===== src/rtl/regfile_sequencer.sv =====
// Command sequencer in front of an external 8x16 register file: single-cycle
// WRITE, READ with a held response handshake, and an 8-cycle CLEAR sweep.
module regfile_sequencer #(
  parameter logic [15:0] CLEAR_VALUE = 16'h0000
) (
  input  logic        clk,
  input  logic        rst_n,
  input  logic        cmd_valid_i,
  output logic        cmd_ready_o,
  input  logic [1:0]  cmd_op_i,
  input  logic [2:0]  cmd_aa_i,
  input  logic [2:0]  cmd_ba_i,
  input  logic [2:0]  cmd_da_i,
  input  logic [15:0] cmd_d_i,
  output logic        rsp_valid_o,
  input  logic        rsp_ready_i,
  output logic [15:0] rsp_a_o,
  output logic [15:0] rsp_b_o,
  output logic [2:0]  aa_o,
  output logic [2:0]  ba_o,
  output logic [2:0]  da_o,
  output logic [15:0] d_o,
  output logic        wr_o,
  input  logic [15:0] a_i,
  input  logic [15:0] b_i,
  output logic        busy_o
);

  typedef enum logic [2:0] {
    S_IDLE,
    S_WRITE,
    S_READ,
    S_RESP,
    S_CLEAR
  } state_e;

  state_e      state_q, state_d;
  logic        accept;
  logic [2:0]  cnt_q;
  logic [2:0]  aa_q, ba_q, da_q;
  logic [15:0] d_q;
  logic [15:0] rsp_a_q, rsp_b_q;

  assign accept = cmd_valid_i && (state_q == S_IDLE);

  always_ff @(posedge clk or negedge rst_n) begin
    if (!rst_n) state_q <= S_IDLE;
    else        state_q <= state_d;
  end

  always_comb begin
    state_d = state_q;
    case (state_q)
      S_IDLE: begin
        if (accept) begin
          case (cmd_op_i)
            2'b00:   state_d = S_WRITE;
            2'b01:   state_d = S_READ;
            2'b10:   state_d = S_CLEAR;
            default: state_d = S_IDLE;
          endcase
        end
      end
      S_WRITE: state_d = S_IDLE;
      S_READ:  state_d = S_RESP;
      S_RESP:  if (rsp_ready_i) state_d = S_IDLE;
      S_CLEAR: if (cnt_q == 3'd7) state_d = S_IDLE;
      default: state_d = S_IDLE;
    endcase
  end

  always_comb begin
    cmd_ready_o = 1'b0;
    wr_o        = 1'b0;
    rsp_valid_o = 1'b0;
    busy_o      = 1'b1;
    case (state_q)
      S_IDLE: begin
        cmd_ready_o = 1'b1;
        busy_o      = 1'b0;
      end
      S_WRITE: wr_o        = 1'b1;
      S_CLEAR: wr_o        = 1'b1;
      S_RESP:  rsp_valid_o = 1'b1;
      default: ;
    endcase
  end

  // CLEAR reuses the write-address/data registers: da_q tracks cnt_q one step
  // ahead so the address presented during each CLEAR cycle equals the counter.
  always_ff @(posedge clk or negedge rst_n) begin
    if (!rst_n) begin
      cnt_q   <= '0;
      aa_q    <= '0;
      ba_q    <= '0;
      da_q    <= '0;
      d_q     <= '0;
      rsp_a_q <= '0;
      rsp_b_q <= '0;
    end else begin
      if (accept) begin
        aa_q <= cmd_aa_i;
        ba_q <= cmd_ba_i;
        if (cmd_op_i == 2'b10) begin
          da_q  <= '0;
          d_q   <= CLEAR_VALUE;
          cnt_q <= '0;
        end else begin
          da_q <= cmd_da_i;
          d_q  <= cmd_d_i;
        end
      end
      if (state_q == S_CLEAR) begin
        cnt_q <= cnt_q + 3'd1;
        da_q  <= cnt_q + 3'd1;
      end
      if (state_q == S_READ) begin
        rsp_a_q <= a_i;
        rsp_b_q <= b_i;
      end
    end
  end

  assign aa_o    = aa_q;
  assign ba_o    = ba_q;
  assign da_o    = da_q;
  assign d_o     = d_q;
  assign rsp_a_o = rsp_a_q;
  assign rsp_b_o = rsp_b_q;

endmodule


===== config.mk =====
export PLATFORM = asap7
export DESIGN_NAME = regfile_sequencer
export DESIGN_NICKNAME = d
export VERILOG_FILES = /design/src/rtl/regfile_sequencer.sv
export SDC_FILE = /design/constraint.sdc
export NUM_CORES = 1
export LEC_CHECK = 0
export BUFFER_PORTS_ARGS = -buffer_cell BUFx4_ASAP7_75t_R
export CORE_AREA = 1 1 10.3 10.5
export CORNER = BC
export DETAILED_ROUTE_END_ITERATION = 8
export DIE_AREA = 0 0 11.3 11.5
export GPL_ROUTABILITY_DRIVEN = 0
export PLACE_DENSITY = 0.77
export SLEW_MARGIN = 5
export SYNTH_ARGS = -nofsm -noshare
export SYNTH_HDL_FRONTEND = slang
export SYNTH_SLANG_ARGS = --single-unit

===== constraint.sdc =====
# times in ps, capacitances in fF
create_clock -name clk -period 221 [get_ports clk]
set_clock_uncertainty 10 [all_clocks]
set_input_delay 22.1 -clock clk [delete_from_list [all_inputs] [get_ports clk]]
set_output_delay 22.1 -clock clk [all_outputs]
set_load 5 [all_outputs]

===== asap7_excerpts/config.mk =====
# Excerpt of asap7/config.mk
# The design's config.mk overrides what is set with ?=.
export DONT_USE_CELLS          = *x1p*_ASAP7* *xp*_ASAP7*
export DONT_USE_CELLS          += SDF* ICG*
export PLACE_DENSITY ?= 0.60
export MIN_ROUTING_LAYER       ?= M2
export MIN_CLK_ROUTING_LAYER   ?= M4
export MAX_ROUTING_LAYER       ?= M7

===== asap7_excerpts/tech.lef =====
# Excerpt of asap7/lef/asap7_tech_1x_201209.lef
LAYER M2
  TYPE ROUTING ;
  DIRECTION HORIZONTAL ;
  WIDTH 0.018 ;
  PITCH 0.045 0.036 ;
END M2
LAYER M3
  TYPE ROUTING ;
  DIRECTION VERTICAL ;
  PITCH 0.036 ;
  WIDTH 0.018 ;
END M3
LAYER M4
  TYPE ROUTING ;
  DIRECTION HORIZONTAL ;
  PITCH 0.048 ;
  WIDTH 0.024 ;
END M4
LAYER M5
  TYPE ROUTING ;
  DIRECTION VERTICAL ;
  PITCH 0.048 ;
  WIDTH 0.024 ;
END M5
LAYER M6
  TYPE ROUTING ;
  DIRECTION HORIZONTAL ;
  PITCH 0.064 ;
  WIDTH 0.032 ;
END M6
LAYER M7
  TYPE ROUTING ;
  DIRECTION VERTICAL ;
  PITCH 0.064 ;
  WIDTH 0.032 ;
  TYPE ROUTING ;
  DIRECTION VERTICAL ;
END M7
# Excerpt of asap7/lef/asap7sc7p5t_28_R_1x_220121a.lef
SITE asap7sc7p5t
  CLASS CORE ;
  SIZE 0.054 BY 0.270 ;
END asap7sc7p5t

===== asap7_excerpts/setRC.tcl =====
# Excerpt of asap7/setRC.tcl
# kohm/um and fF/um, for estimates until the routed wires are extracted.
set_layer_rc -layer M2 -resistance 4.62311E-02 -capacitance 1.84542E-01
set_layer_rc -layer M3 -resistance 3.63251E-02 -capacitance 1.53955E-01
set_layer_rc -layer M4 -resistance 2.03083E-02 -capacitance 1.89434E-01
set_layer_rc -layer M5 -resistance 1.93005E-02 -capacitance 1.71593E-01
set_layer_rc -layer M6 -resistance 1.18619E-02 -capacitance 1.76146E-01
set_layer_rc -layer M7 -resistance 1.25311E-02 -capacitance 1.47030E-01
set_wire_rc -signal -resistance 3.23151E-02 -capacitance 1.73323E-01
set_wire_rc -clock -resistance 5.13971E-02 -capacitance 1.44549E-01

===== asap7_excerpts/cells.lib =====
/* Excerpt of the cell library that the flow read, with its values unchanged. Cells: for some kinds
   of gate, the type with the most total area after synthesis of the first run. It also covers part
   of the worst setup path after synthesis of the first run. Some of that path's arcs have their
   delay table, with only the index points near the path's slews and loads. Of an arc's conditions,
   only those that set its delay on the path are kept. All files have the units and conditions of
   the first. Other cells, attributes and tables are omitted. */
/* asap7/lib/NLDM/asap7sc7p5t_AO_RVT_FF_nldm_211120.lib.gz */
library (asap7sc7p5t_AO_RVT_FF_nldm_211120) {
  delay_model : table_lookup;
  capacitive_load_unit (1,ff);
  leakage_power_unit : "1pW";
  time_unit : "1ps";
  voltage_unit : "1V";
  input_threshold_pct_fall : 50;
  input_threshold_pct_rise : 50;
  nom_temperature : 0;
  nom_voltage : 0.77;
  output_threshold_pct_fall : 50;
  output_threshold_pct_rise : 50;
  slew_lower_threshold_pct_fall : 10;
  slew_lower_threshold_pct_rise : 10;
  slew_upper_threshold_pct_fall : 90;
  slew_upper_threshold_pct_rise : 90;
  operating_conditions (PVT_0P77V_0C) {
    process : 1;
    temperature : 0;
    voltage : 0.77;
  }
  lu_table_template (delay_template_7x7_x1) {
    variable_1 : input_net_transition;
    variable_2 : total_output_net_capacitance;
  }
  cell (AO21x1_ASAP7_75t_R) {
    area : 0.08748;
    leakage_power () {
      value : 82.0151;
    }
    pin (Y) {
      direction : output;
      function : "(A1 * A2) + (B)";
    }
    pin (A1) {
      direction : input;
      capacitance : 0.620008;
    }
    pin (A2) {
      direction : input;
      capacitance : 0.634173;
    }
    pin (B) {
      direction : input;
      capacitance : 0.634463;
    }
  }
  cell (AO21x2_ASAP7_75t_R) {
    area : 0.10206;
    pin (Y) {
      direction : output;
      function : "(A1 * A2) + (B)";
      timing () {
        related_pin : "B";
        timing_sense : positive_unate;
        timing_type : combinational;
        when : "(!A1 * !A2)";
        cell_rise (delay_template_7x7_x1) {
          index_1 ("10, 20, 40");
          index_2 ("1.44, 2.88");
          values ( \
            "13.3246, 15.5158", \
            "16.0023, 18.182", \
            "19.526, 21.7425" \
          );
        }
      }
    }
    pin (A1) {
      direction : input;
      capacitance : 0.619635;
    }
    pin (A2) {
      direction : input;
      capacitance : 0.635558;
    }
    pin (B) {
      direction : input;
      capacitance : 0.635811;
    }
  }
  cell (AO33x2_ASAP7_75t_R) {
    area : 0.1458;
    pin (Y) {
      direction : output;
      function : "(A1 * A2 * A3) + (B1 * B2 * B3)";
      timing () {
        related_pin : "B3";
        timing_sense : positive_unate;
        timing_type : combinational;
        when : "(A1 * A2 * !A3 * B1 * B2)";
        cell_fall (delay_template_7x7_x1) {
          index_1 ("5, 10");
          index_2 ("2.88, 5.76");
          values ( \
            "32.7735, 37.5784", \
            "34.1757, 38.9753" \
          );
        }
      }
    }
    pin (A1) {
      direction : input;
      capacitance : 0.545852;
    }
    pin (A2) {
      direction : input;
      capacitance : 0.48147;
    }
    pin (A3) {
      direction : input;
      capacitance : 0.514887;
    }
    pin (B1) {
      direction : input;
      capacitance : 0.579361;
    }
    pin (B2) {
      direction : input;
      capacitance : 0.521092;
    }
    pin (B3) {
      direction : input;
      capacitance : 0.542474;
    }
  }
  cell (AOI21x1_ASAP7_75t_R) {
    area : 0.11664;
    pin (Y) {
      direction : output;
      function : "(!A1 * !B) + (!A2 * !B)";
      timing () {
        related_pin : "A2";
        timing_sense : negative_unate;
        timing_type : combinational;
        cell_rise (delay_template_7x7_x1) {
          index_1 ("10, 20, 40");
          index_2 ("0.36, 0.72, 1.44");
          values ( \
            "7.76555, 8.77546, 10.6628", \
            "9.39493, 10.5845, 12.7651", \
            "11.7534, 13.1869, 15.8286" \
          );
        }
      }
    }
    pin (A1) {
      direction : input;
      capacitance : 1.23979;
    }
    pin (A2) {
      direction : input;
      capacitance : 1.08977;
    }
    pin (B) {
      direction : input;
      capacitance : 1.24162;
    }
  }
}
/* asap7/lib/NLDM/asap7sc7p5t_INVBUF_RVT_FF_nldm_220122.lib.gz */
library (asap7sc7p5t_INVBUF_RVT_FF_nldm_211120) {
  lu_table_template (delay_template_7x7_x1) {
    variable_1 : input_net_transition;
    variable_2 : total_output_net_capacitance;
  }
  cell (BUFx6f_ASAP7_75t_R) {
    area : 0.1458;
    pin (Y) {
      direction : output;
      function : "A";
      timing () {
        related_pin : "A";
        timing_sense : positive_unate;
        timing_type : combinational;
        cell_fall (delay_template_7x7_x1) {
          index_1 ("5, 10, 20");
          index_2 ("5.76, 11.52, 23.04");
          values ( \
            "13.293, 16.0337, 20.8956", \
            "14.9841, 17.745, 22.5971", \
            "18.0847, 20.795, 25.6444" \
          );
        }
      }
    }
    pin (A) {
      direction : input;
      capacitance : 1.33316;
    }
  }
  cell (INVx1_ASAP7_75t_R) {
    area : 0.04374;
    leakage_power () {
      value : 32.6162;
    }
    pin (Y) {
      direction : output;
      function : "!A";
    }
    pin (A) {
      direction : input;
      capacitance : 0.683716;
    }
  }
}
/* asap7/lib/NLDM/asap7sc7p5t_SIMPLE_RVT_FF_nldm_211120.lib.gz */
library (asap7sc7p5t_SIMPLE_RVT_FF_nldm_250407) {
  lu_table_template (delay_template_7x7) {
    variable_1 : input_net_transition;
    variable_2 : total_output_net_capacitance;
  }
  cell (AND4x1_ASAP7_75t_R) {
    area : 0.10206;
    pin (Y) {
      direction : output;
      function : "(A * B * C * D)";
      timing () {
        related_pin : "C";
        timing_sense : positive_unate;
        timing_type : combinational;
        cell_fall (delay_template_7x7) {
          index_1 ("5, 10");
          index_2 ("0.72, 1.44");
          values ( \
            "11.5467, 13.4994", \
            "13.2282, 15.187" \
          );
        }
      }
    }
    pin (A) {
      direction : input;
      capacitance : 0.65759;
    }
    pin (B) {
      direction : input;
      capacitance : 0.613859;
    }
    pin (C) {
      direction : input;
      capacitance : 0.612111;
    }
    pin (D) {
      direction : input;
      capacitance : 0.630056;
    }
  }
  cell (NOR2x1_ASAP7_75t_R) {
    area : 0.08748;
    cell_leakage_power : 45.8729;
    leakage_power () {
      value : 45.8729;
    }
    pin (Y) {
      direction : output;
      function : "(!A * !B)";
    }
    pin (A) {
      direction : input;
      capacitance : 1.08944;
    }
    pin (B) {
      direction : input;
      capacitance : 1.10419;
    }
  }
}
/* asap7/lib/NLDM/asap7sc7p5t_SEQ_RVT_FF_nldm_220123.lib */
library (asap7sc7p5t_SEQ_RVT_FF_nldm_220123) {
  lu_table_template (delay_template_7x7) {
    variable_1 : input_net_transition;
    variable_2 : total_output_net_capacitance;
  }
  cell (DFFASRHQNx1_ASAP7_75t_R) {
    area : 0.37908;
    leakage_power () {
      value : 190.671;
    }
    pin (QN) {
      direction : output;
      function : "IQN";
      timing () {
        related_pin : "CLK";
        timing_sense : non_unate;
        timing_type : rising_edge;
        cell_fall (delay_template_7x7) {
          index_1 ("5, 10, 20");
          index_2 ("0.72, 1.44");
          values ( \
            "36.5224, 40.4407", \
            "38.0546, 41.9779", \
            "40.8568, 44.7739" \
          );
        }
      }
    }
    pin (CLK) {
      direction : input;
      capacitance : 0.503152;
    }
    pin (D) {
      direction : input;
      capacitance : 0.623429;
    }
    pin (RESETN) {
      direction : input;
      capacitance : 0.802909;
    }
    pin (SETN) {
      direction : input;
      capacitance : 1.16446;
    }
    ff (IQN,IQNN) {
      clear : "!SETN";
      clocked_on : "CLK";
      next_state : "!D";
      preset : "!RESETN";
    }
  }
}

== Word-level counts from Yosys, hierarchy flattened ==
Cells that the tools add are included.
Cells by class
  $add $sub $neg: 1
  equal/unequal tests: 10
  mux-type cells: 16
  reduce and logical (&&, ||, !) cells: 8
Operators by type and width (number)
  $mux W3: 9
  $mux W16: 1
  $pmux W3 S4: 1
  $pmux W3 S3: 1
  $eq A3 B2 Y1 const B: 2
  $eq A3 B3 Y1 const B: 2
  $ne A2 B2 Y1 const B: 3
  $mux W1: 4
  $reduce_bool A2 Y1: 2
  $add A3 B1 Y3 const B: 1
  $eq A3 B1 Y1 const B: 1
  $logic_not A3 Y1: 1
  $reduce_and A3 Y1: 1
  $eq A2 B1 Y1 const B: 1
  $eq A2 B2 Y1 const B: 1
  $logic_not A2 Y1: 1
  $reduce_and A2 Y1: 1
  $reduce_or A2 Y1: 1
  $logic_and A1 B1 Y1: 1
Storage, ports and cells
  register bits after elaboration: 63
  input bits: 63
  output and inout bits: 61
  word-level logic and storage cells: 43

== Longest topological paths before layout ==
Gate-level depths: netlist of the first run.
  word-level depth: 4
  depth in mapped cells: 7
  depth with buffers taken out: 4

== Worst setup path before layout of the first run ==
No wires, ideal clock.
  path kind: register -> register
  start: reg state_q[0]
  end: reg cnt_q[1]
  library setup time: 14.6 ps
  arrival time: 144.7 ps
  required time: 196.4 ps
  slack: 51.7 ps
  cell stages (with the launch flop): 7
  path buffers: 2
  period minus slack after synthesis: 169.3 ps
  cell sequence: DFFASRHQNx1 -> BUFx6f -> AND4x1 -> BUFx6f -> AO33x2 -> AOI21x1 -> AO21x2
Between the ends
  cells in the longest elaborated chain, start to end: 4
  elaborated cells between the ends (all ways): 7
  classes of those cells: eq/ne (1); mux (1); reduce/logical (5)
RTL lines
  start: declaration: RTL line 37  | state_e state_q, state_d;
  start signal: assignment: RTL line 48  | else state_q <= state_d;
  $logic_not A3 Y1: RTL line 44  | assign accept = cmd_valid_i && (state_q == S_IDLE);
  $logic_and A1 B1 Y1: RTL line 44
  $reduce_bool A2 Y1 (no source line)
  $reduce_and A2 Y1 (no source line)
  end signal: assignment: RTL line 114  | cnt_q <= cnt_q + 3'd1;
  end: declaration: RTL line 39  | logic [2:0] cnt_q;
Several ways; a longest one is shown, not always the timed one.
A chain may end at the register's enable or synchronous reset.

== Final worst setup path of the first run ==
  start: reg state_q[0]
  end: out wr_o
Between the ends
  cells in the longest elaborated chain, start to end: 3
  elaborated cells between the ends (all ways): 4
  classes of those cells: eq/ne (2); mux (1); reduce/logical (1)
RTL lines
  $eq A3 B3 Y1 / $eq A3 B1 Y1 (equally long branches): RTL line 77  | case (state_q)
  $reduce_or A2 Y1 (no source line) (*)
  $mux W1 (*): RTL line 77
  end: declaration: RTL line 23  | output logic wr_o,
Mark *: on every way between the ends. The rest lies on a longest branch, timed or not.

== Cells and area after synthesis of the first run, for the excerpt's cell types ==
Instances and area
  DFFASRHQNx1: number 63, area of all instances 23.882 µm²
  AO21x1: number 55, area of all instances 4.811 µm²
  NOR2x1: number 35, area of all instances 3.062 µm²
  INVx1: number 65, area of all instances 2.843 µm²
  BUFx6f: number 6, area of all instances 0.875 µm²
  AOI21x1: number 3, area of all instances 0.350 µm²
  AND4x1: number 3, area of all instances 0.306 µm²
  AO33x2: number 1, area of all instances 0.146 µm²
  AO21x2: number 1, area of all instances 0.102 µm²
  types not in the excerpt (16): number 65, area of all instances 6.196 µm²
  all cells: number 297, area of all instances 42.574 µm²

== Cell delays on the worst setup path before layout of the first run ==
No wires, ideal clock.
Launch
  path kind: register -> register
  launch clock arrival: 0.0 ps
Arcs
  DFFASRHQNx1: pins CLK->QN, edges rise->fall, input slew 0.0 ps, output load 1.33 fF, cell delay 38.3 ps
  BUFx6f: pins A->Y, edges fall->fall, input slew 18.3 ps, output load 7.15 fF, cell delay 18.2 ps
  AND4x1: pins C->Y, edges fall->fall, input slew 9.8 ps, output load 1.33 fF, cell delay 14.8 ps
  BUFx6f: pins A->Y, edges fall->fall, input slew 9.2 ps, output load 7.53 fF, cell delay 15.6 ps
  AO33x2: pins B3->Y, edges fall->fall, input slew 9.8 ps, output load 3.25 fF, cell delay 34.7 ps
  AOI21x1: pins A2->Y, edges fall->rise, input slew 15.8 ps, output load 0.63 fF, cell delay 9.5 ps
  AO21x2: pins B->Y, edges rise->rise, input slew 15.3 ps, output load 0.62 fF, cell delay 13.5 ps
End of the path
  arrival time: 144.7 ps
  required time: 196.4 ps
  slack: 51.7 ps

==> summary.txt, run 1 <==
Yosys cell types = 25
Worst-path cell chain = BUFx3, XOR2x2, AND2x2, BUFx4f
Share of cells above drive strength 1 = 46.4%
CP max-delay cell = DFFASRHQNx1
Flop-to-flop setup slack = 28 ps
Syn Inst Count = 297
GRT Residual Overflow = 0
Leading area contributor after synthesis = DFFASRHQNx1
Unrepaired setup endpoints after global routing = no
Tot GR Track Use = 9.67%
P_leak = 32.9 nW
Core Area = 84.8 sq um
N_diodes = 0
Vias in the first global route = 3529
WP data arrival = 178 ps
DP Wirelength = 668 um
Slowest stage delay, CP = 54 ps
Worst Setup Slack, final = 10.9 ps
Design Area, Final = 67.5 sq um
#FFs+latches synth = 63
Synth warnings = 1
Cell family with most CP delay = flip-flops
Synthesis-to-layout area growth = 58.7%
Power density cells = 38000 nW/um^2
Hold Fails Final Rpt = 1
1st-pass router iterations = 3
Crit Path Class = reg -> out
CTS Buf Count = 9
Port-buffer cells = 123
Pwr Total = 2.57 mW
Seq/Total Area, Yosys = 56.1%
Initial Utilization = 50.2%
Synthesized area = 42.6 sq um
FILL cells = 409
Clk Tree Root Cell = BUFx2
Area contributors post-synth = DFFASRHQNx1 (56%), AO21x1 (11%), NOR2x1 (7.2%)
Part of the cycle the worst path needs = 95.1%
Largest net degree at the start of global routing = 50
Main synth FF type = DFFASRHQNx1
H-tree depth = 3
FP Rows = 34
Chip width = 11.3 um
Post-route ant nets = 0
Final Net Count = 648
Remaining DRCs = 0
Violated checks = hold timing
Async SR Flop Fraction = 100%
Multi-input logic area = 13.9 sq um
Setup crit start kind = flop
Most frequent cell after synthesis = INVx1
Vias = 3651
CP bufs+invs = 2
Sink Count = 63
Commonest cells in the netlist = INVx1 (65), DFFASRHQNx1 (63), AO21x1 (55)
Reg clk slew, reported paths = 24 ps
Wire length per cell = 1.54 um
Pin slew with the least headroom to its limit = 112 ps
Avg Inst Size Synth = 0.143 sq um
Relative slew slack = 65.0%
First DRT Iteration DRCs = 50
CP max FO = 5
Max Cap Viol = 0
FF+latch area = 23.9 sq um
Setup TNS = 0 ps
First-pass GRT wire length = 1.63 mm
Clock Latency Late Sink = 45 ps
WHS = -2.00 ps
CTS tree = done
I/O pin count = 124
Minimum clock period = 210 ps
CP endpoint kind = primary output
Peak Freq = 4.76 GHz
Max Buffers Root-to-Sink = 2
Status = finished, violations left
Max-slew violations = 0
Vias/cell = 5.55
Worst Path Required = 189 ps
Peak supply drop = 10200 uV
DIE AREA = 130 sq um
Setup violators final = 0
Post-synth top area share = 56.1%
DP Worst Slack = 34.6 ps
Worst hold path class = in -> async
Area of placed instances = 58.5 sq um
Die Span Y = 11.5 um
Final WL = 1.02 mm
-- state kept, by name, summed over array words and instances (netlist names) --
name     flops
aa_o         3
ba_o         3
cnt_q        3
d_o         16
da_o         3
rsp_a_o     16
rsp_b_o     16
state_q      3
-- layout make-up --
class	count	area share, %
inverters	65	4.21
clock buffers	12	1.68
well taps	68	2.94
tie cells	63	4.08
flip-flops and latches	63	35.4
multi-input cells	151	20.6
repair buffers	232	30.6
clock inverters	4	0.496
-- worst register-to-register path, stage delays in order, from the launching register on --
cell and delay, ps:
DFFASRHQNx1 49, BUFx3 22, INVx1 10, AND3x2 24, BUFx6f 23, NOR2x1 33
AO21x1 18
-- report_power, final --
group / internal [mW] / switching [mW]
registers: 0.691 / 0.124
clock network: 0.122 / 0.161
logic: 0.701 / 0.767
total: 1.51 / 1.05
-- worst paths after layout --
| path | depth (start not counted) | startpoint | endpoint |
|---|---|---|---|
| worst max-delay path | 4 | state_q[0] | wr_o |
| worst min-delay path | 3 | rst_n | rsp_a_o[4] |
| worst max register to register | 6 | state_q[1] | rsp_b_o[15] |
| worst min register to register | 1 | cnt_q[2] | cnt_q[2] |
| max in group asynchronous | 4 | rst_n | state_q[1] |
| min in group clk | 4 | cmd_d_i[5] | d_o[5] |
-- routing by layer --
layer	wire length, um	global-route usage (%)
M7	0	0
M6	0	0
M5	54	3.67
M4	148	4.99
M3	471	18.1
M2	341	21.4
-- placed cells by master, fill, tap and decap left out, types with 5 or more instances in the layout --
cell / synthesis / routed
DFFASRHQNx1: 63 / 63
OR3x1: 5 / 5
NOR2x1: 35 / 35
BUFx3: 6 / 6
TIEHIx1: 1 / 63
INVx1: 65 / 65
AND3x1: 20 / 18
AND2x2: 8 / 8
AO21x1: 55 / 55
BUFx2: 2 / 112
OA21x2: 7 / 7
BUFx4: 0 / 122
-- kinds of logic after synthesis --
group / Yosys count / share of synthesized area (%)
other: 1 / 0.103
AOI/OAI and AO/OA: 73 / 16.0
xor gates and xnor gates: 2 / 0.753
DFF: 63 / 56.1
and+or+nand+nor: 76 / 15.9
buffers and inverters: 82 / 11.1
-- what timing repair did --
item,in CTS,in global routing
gates resized for setup,0,2
setup buffers,0,1
hold endpoints to repair,121,8
hold buffers,94,8
endpoints found under the setup margin,0,2
-- stage by stage --
stage | utilization [%] | instances
finish | 79.7 | 658
global route | 79.7 | 658
detailed placement | 69.0 | 539
global placement | 69.0 | 539
floorplan | - | 359
CTS | 78.9 | 649
(Power assumes the default switching activity.)
==> run 2: changes to the inputs <==
--- a/config.mk
+++ b/config.mk
@@ -6,12 +6,12 @@
 export NUM_CORES = 1
 export LEC_CHECK = 0
 export BUFFER_PORTS_ARGS = -buffer_cell BUFx4_ASAP7_75t_R
-export CORE_AREA = 1 1 10.3 10.5
+export CORE_AREA = 1 1 9.9 10.9
 export CORNER = BC
 export DETAILED_ROUTE_END_ITERATION = 8
-export DIE_AREA = 0 0 11.3 11.5
+export DIE_AREA = 0 0 10.9 11.9
 export GPL_ROUTABILITY_DRIVEN = 0
-export PLACE_DENSITY = 0.77
+export PLACE_DENSITY = 0.78
 export SLEW_MARGIN = 5
 export SYNTH_ARGS = -nofsm -noshare
 export SYNTH_HDL_FRONTEND = slang
==> run 2 against run 1 <==
Against the previous run:
- critical path type unchanged
- the run now ends clean
- final cell count is 0.46% higher
- critical endpoint unchanged
- clock-buffer cell count fell by 1
- global-route usage up 0.65 points
- sequential power rose by 0.9%
==> summary.txt, run 2 (same netlist as run 1, synthesis figures left out) <==
Crit Path Class = reg -> out
Commonest non-fill, non-tap cells in the layout = BUFx4 (123), BUFx2 (108), INVx1 (65), DFFASRHQNx1 (63), TIEHIx1 (63)
Peak supply drop = 9890 uV
1st-pass router iterations = 3
Vias in the first global route = 3669
Clk Tree Root Cell = BUFx2
Cell family with most CP delay = flip-flops
Status = finished clean
GRT Residual Overflow = 0
Setup violators final = 0
Final Net Count = 648
Relative slew slack = 61.8%
DP Wirelength = 704 um
Setup TNS = 0 ps
Worst hold path class = in -> reg
Worst-path cell chain = BUFx3, XOR2x2, AND2x2, BUFx4
Part of the cycle the worst path needs = 95.9%
M3 wire length = 521 um
CTS Buf Count = 9
P_leak = 33.1 nW
Initial Utilization = 49.5%
Port-buffer cells = 123
DIE AREA = 130 sq um
First-pass GRT wire length = 1.72 mm
Max Cap Viol = 0
Max Buffers Root-to-Sink = 2
Synthesis-to-layout area growth = 59.0%
Flop-to-flop setup slack = 23 ps
Remaining DRCs = 0
Peak Freq = 4.72 GHz
Reg clk slew, reported paths = 26 ps
CP max-delay cell = DFFASRHQNx1
CTS tree = done
Chip width = 10.9 um
Power density cells = 38100 nW/um^2
CP endpoint kind = primary output
Pin slew with the least headroom to its limit = 122 ps
Largest net degree at the start of global routing = 51
CP bufs+invs = 2
WL M4 = 108 um
I/O pin count = 124
WP data arrival = 180 ps
Tot GR Track Use = 10.3%
Setup crit start kind = flop
Die Span Y = 11.9 um
Post-route ant nets = 0
Minimum clock period = 212 ps
Share of cells above drive strength 1 = 46.2%
Final WL = 1.06 mm
Sink Count = 63
Worst Path Required = 189 ps
Commonest non-fill, non-tap cell in the layout = BUFx4
Vias/cell = 5.58
Slowest stage delay, CP = 52 ps
Unrepaired setup endpoints after global routing = no
Clock Latency Late Sink = 45 ps
FP Rows = 36
Vias = 3686
Hold Fails Final Rpt = 0
Wire length per cell = 1.60 um
CP max FO = 6
First DRT Iteration DRCs = 69
Core Area = 86.1 sq um
M2 wire length = 365 um
Pwr Total = 2.58 mW
H-tree depth = 3
N_diodes = 0
Max-slew violations = 0
CTS resizes = 0
## run 2: final timing paths
kind,startpoint,endpoint,depth (start not counted)
worst max-delay path,state_q[0],wr_o,4
worst min-delay path,cmd_d_i[3],d_o[3],4
worst max register to register,state_q[1],d_o[11],4
worst min register to register,cnt_q[2],cnt_q[2],1
max in group asynchronous,rst_n,state_q[1],5
min in group asynchronous,rst_n,rsp_b_o[5],4
## run 2: where the power goes
part	internal (mW)	switching, mW
logic	0.707	0.768
clock network	0.117	0.164
registers	0.691	0.131
## run 2: final cells by class
cell class / count / area, sq um
Tap cell: 72 / 2.10
Sequential cell: 63 / 23.9
Inverter: 65 / 2.84
Tie cell: 63 / 2.76
Fill cell: 399 / 18.4
Clock buffer: 11 / 1.06
Timing Repair Buffer: 232 / 20.8
Multi-Input combinational cell: 151 / 13.9
Clock inverter: 4 / 0.350
## run 2: layer usage
| metal | part of all wire, % | vias to the layer above | global-route usage (%) |
|---|---|---|---|
| M7 | 0 | - | 0 |
| M1 | - | 1435 | - |
| M4 | 10 | 64 | 2.78 |
| M6 | 0 | 0 | 0 |
| M5 | 5.8 | 0 | 3.92 |
| M2 | 35 | 1911 | 22.0 |
| M3 | 49 | 276 | 21.9 |
## run 2: timing repair
item	in CTS	in global routing
hold buffers	95	4
setup buffers	2	2
endpoints found under the setup margin	1	2
pin swaps	0	0
hold endpoints to repair	121	4
## run 2: per-stage QoR
step / utilization, % / area (sq um) / std cells / setup WS [ps] / hold slack, ps
6_report: 78.6 / 67.7 / 661 / 9.16 / 2.04
3_5_place_dp: 68.2 / 58.7 / 543 / 30.6 / 30.3
4_1_cts: 78.1 / 67.2 / 655 / 3.32 / 0.917
2_1_floorplan: - / 45.3 / 359 / 51.7 / -4.80
3_3_place_gp: 68.2 / 58.7 / 543 / 33.6 / 30.3
5_1_grt: 78.6 / 67.7 / 661 / 2.37 / 0.357
## run 2: worst min-delay path, stage by stage
cell	delay [ps]
BUFx2	10
BUFx4	17
AND3x1	11
AO21x1	12
==> run 3: changes to the inputs <==
--- a/config.mk
+++ b/config.mk
@@ -11,7 +11,8 @@
 export DETAILED_ROUTE_END_ITERATION = 8
 export DIE_AREA = 0 0 10.9 11.9
 export GPL_ROUTABILITY_DRIVEN = 0
-export PLACE_DENSITY = 0.78
+export PLACE_DENSITY_LB_ADDON = 0.15
+export REMOVE_ABC_BUFFERS = 1
 export SLEW_MARGIN = 5
 export SYNTH_ARGS = -nofsm -noshare
 export SYNTH_HDL_FRONTEND = slang
==> run 3 against run 2 <==
Against the previous run:
- the flow now finishes with violations (hold timing)
- final cell count down 1.2%
- wire length down 6.8%
- power down 0.45%
- via count down 2.1%
- design area down 0.86%
- utilization down 0.68 points
- clock power up 5%
- non-clock buffer count down 8
- critical endpoint unchanged
- highest routed layer unchanged
==> summary.txt, run 3 (same netlist as run 1, synthesis figures left out) <==
CTS tree = done
Peak Freq = 4.73 GHz
Setup crit start kind = flop
Post-placement cell count = 542
Status = finished, violations left
Max Cap Viol = 0
N_diodes = 0
Sink Count = 63
H-tree depth = 3
Crit Path Class = reg -> out
Port-buffer cells = 123
Final Net Count = 640
Design Area, Final = 67.1 sq um
Die Span Y = 11.9 um
Minimum clock period = 211 ps
Cell family with most CP delay = flip-flops
Violated checks = hold timing
FILL cells = 415
Tot GR Track Use = 9.49%
Commonest non-fill, non-tap cells in the layout = BUFx4 (123), BUFx2 (104), INVx1 (65), DFFASRHQNx1 (63), TIEHIx1 (63)
Slowest stage delay, CP = 52 ps
Commonest non-fill, non-tap cell in the layout = BUFx4
Max-slew violations = 0
CP bufs+invs = 2
Wire length per cell = 1.51 um
Chip width = 10.9 um
Worst-path cell chain = BUFx3, XOR2x2, AND2x2, BUFx4
Area of placed instances = 58.6 sq um
Multi-input logic area = 13.9 sq um
Setup violators final = 0
Termination of the worst setup path = wr_o
P_leak = 32.6 nW
Peak supply drop = 8990 uV
I/O pin count = 124
DP Worst Slack = 29.2 ps
CTS Buf Count = 9
Worst reg2reg path depth = 4
Worst Path Required = 189 ps
First-pass GRT wire length = 1.60 mm
Largest net degree at the start of global routing = 55
Relative slew slack = 62.2%
WHS = -0.192 ps
DIE AREA = 130 sq um
Post-route ant nets = 0
Synthesis-to-layout area growth = 57.6%
First DRT Iteration DRCs = 77
GRT Residual Overflow = 0
Max Buffers Root-to-Sink = 2
Clk Tree Root Cell = BUFx2
Non-Filler Instances = 653
CP endpoint kind = primary output
Vias = 3607
Clock Latency Late Sink = 44 ps
Flop-to-flop setup slack = 21 ps
CP startpoint = state_q[2]
1st-pass router iterations = 2
Pwr Total = 2.57 mW
Core Area = 86.1 sq um
Initial Utilization = 49.5%
Share of cells above drive strength 1 = 45.4%
Pin slew with the least headroom to its limit = 121 ps
CP max FO = 7
WP data arrival = 179 ps
Part of the cycle the worst path needs = 95.6%
Final WL = 984 um
Remaining DRCs = 0
FF+latch area = 23.9 sq um
Reg clk slew, reported paths = 24 ps
CP max-delay cell = DFFASRHQNx1
Vias in the first global route = 3509
CTS resizes = 0
Critical path depth = 4
Worst Setup Slack, final = 9.80 ps
RR Startpoint = state_q[1]
DP Wirelength = 642 um
Reg-to-reg endpoint = aa_o[0]
Unrepaired setup endpoints after global routing = no
Vias/cell = 5.52
Worst hold path class = in -> async
FP Rows = 36
Hold Fails Final Rpt = 1
Power density cells = 38300 nW/um^2
## run 3: changes by cell type in the layout (fill, tap and decap cells not counted)
cell    delta
BUFx6f     -1
INVx3      +1
BUFx2      -4
BUFx3      -2
INVx4      -2
INVx5      -1
BUFx12     +1
## run 3: how the worst min path moves through the flow
stage / from / end / slack (ps)
after CTS: cmd_valid_i / state_q[0] / 0.4
after detailed placement: cnt_q[2] / cnt_q[2] / 31
final: rst_n / rsp_a_o[12] / -0.2
after global routing: cmd_d_i[9] / d_o[9] / 0.2
after global placement: cnt_q[2] / cnt_q[2] / 31
after floorplan: rst_n / aa_o[0] / -5
## run 3: per-stage QoR
| step | util (%) | TNS, ps |
|---|---|---|
| final | 77.9 | 0 |
| after global routing | 77.9 | 0 |
| after CTS | 77.7 | 0 |
| after detailed placement | 68.0 | 0 |
| after global placement | 68.0 | 0 |
| after floorplan | - | -2370 |
## run 3: power breakdown
part           internal (mW)  leakage [nW]  total, mW  switching, mW
sequential             0.691          7.11      0.818          0.127
clock                  0.145          1.14      0.296          0.150
combinational          0.693          24.3       1.45          0.760
total                   1.53          32.6       2.57           1.04
## run 3: tightest hold or removal path, stage by stage
cell and delay (ps):
BUFx2 10, BUFx2 11, BUFx4 38
## run 3: metal layers
layer | track usage, % | wire length [um] | vias up
M7 | 0 | 0 | -
M6 | 0 | 0 | 0
M5 | 3.76 | 54 | 0
M4 | 3.67 | 116 | 61
M3 | 18.3 | 455 | 263
M2 | 21.1 | 357 | 1864
M1 | - | - | 1419
## run 3: cell type report
cell class	count	share of cell area, %
Clock inverter	2	0.217
Tie cell	63	4.11
Multi-Input combinational cell	151	20.8
Tap cell	72	3.13
Clock buffer	13	2.04
Timing Repair Buffer	224	29.9
Sequential cell	63	35.6
Inverter	65	4.24
## run 3: what timing repair did
action	CTS	global route
setup endpoints to repair	0	1
hold buffers	93	1
hold endpoints to repair	121	1
setup buffers	0	2
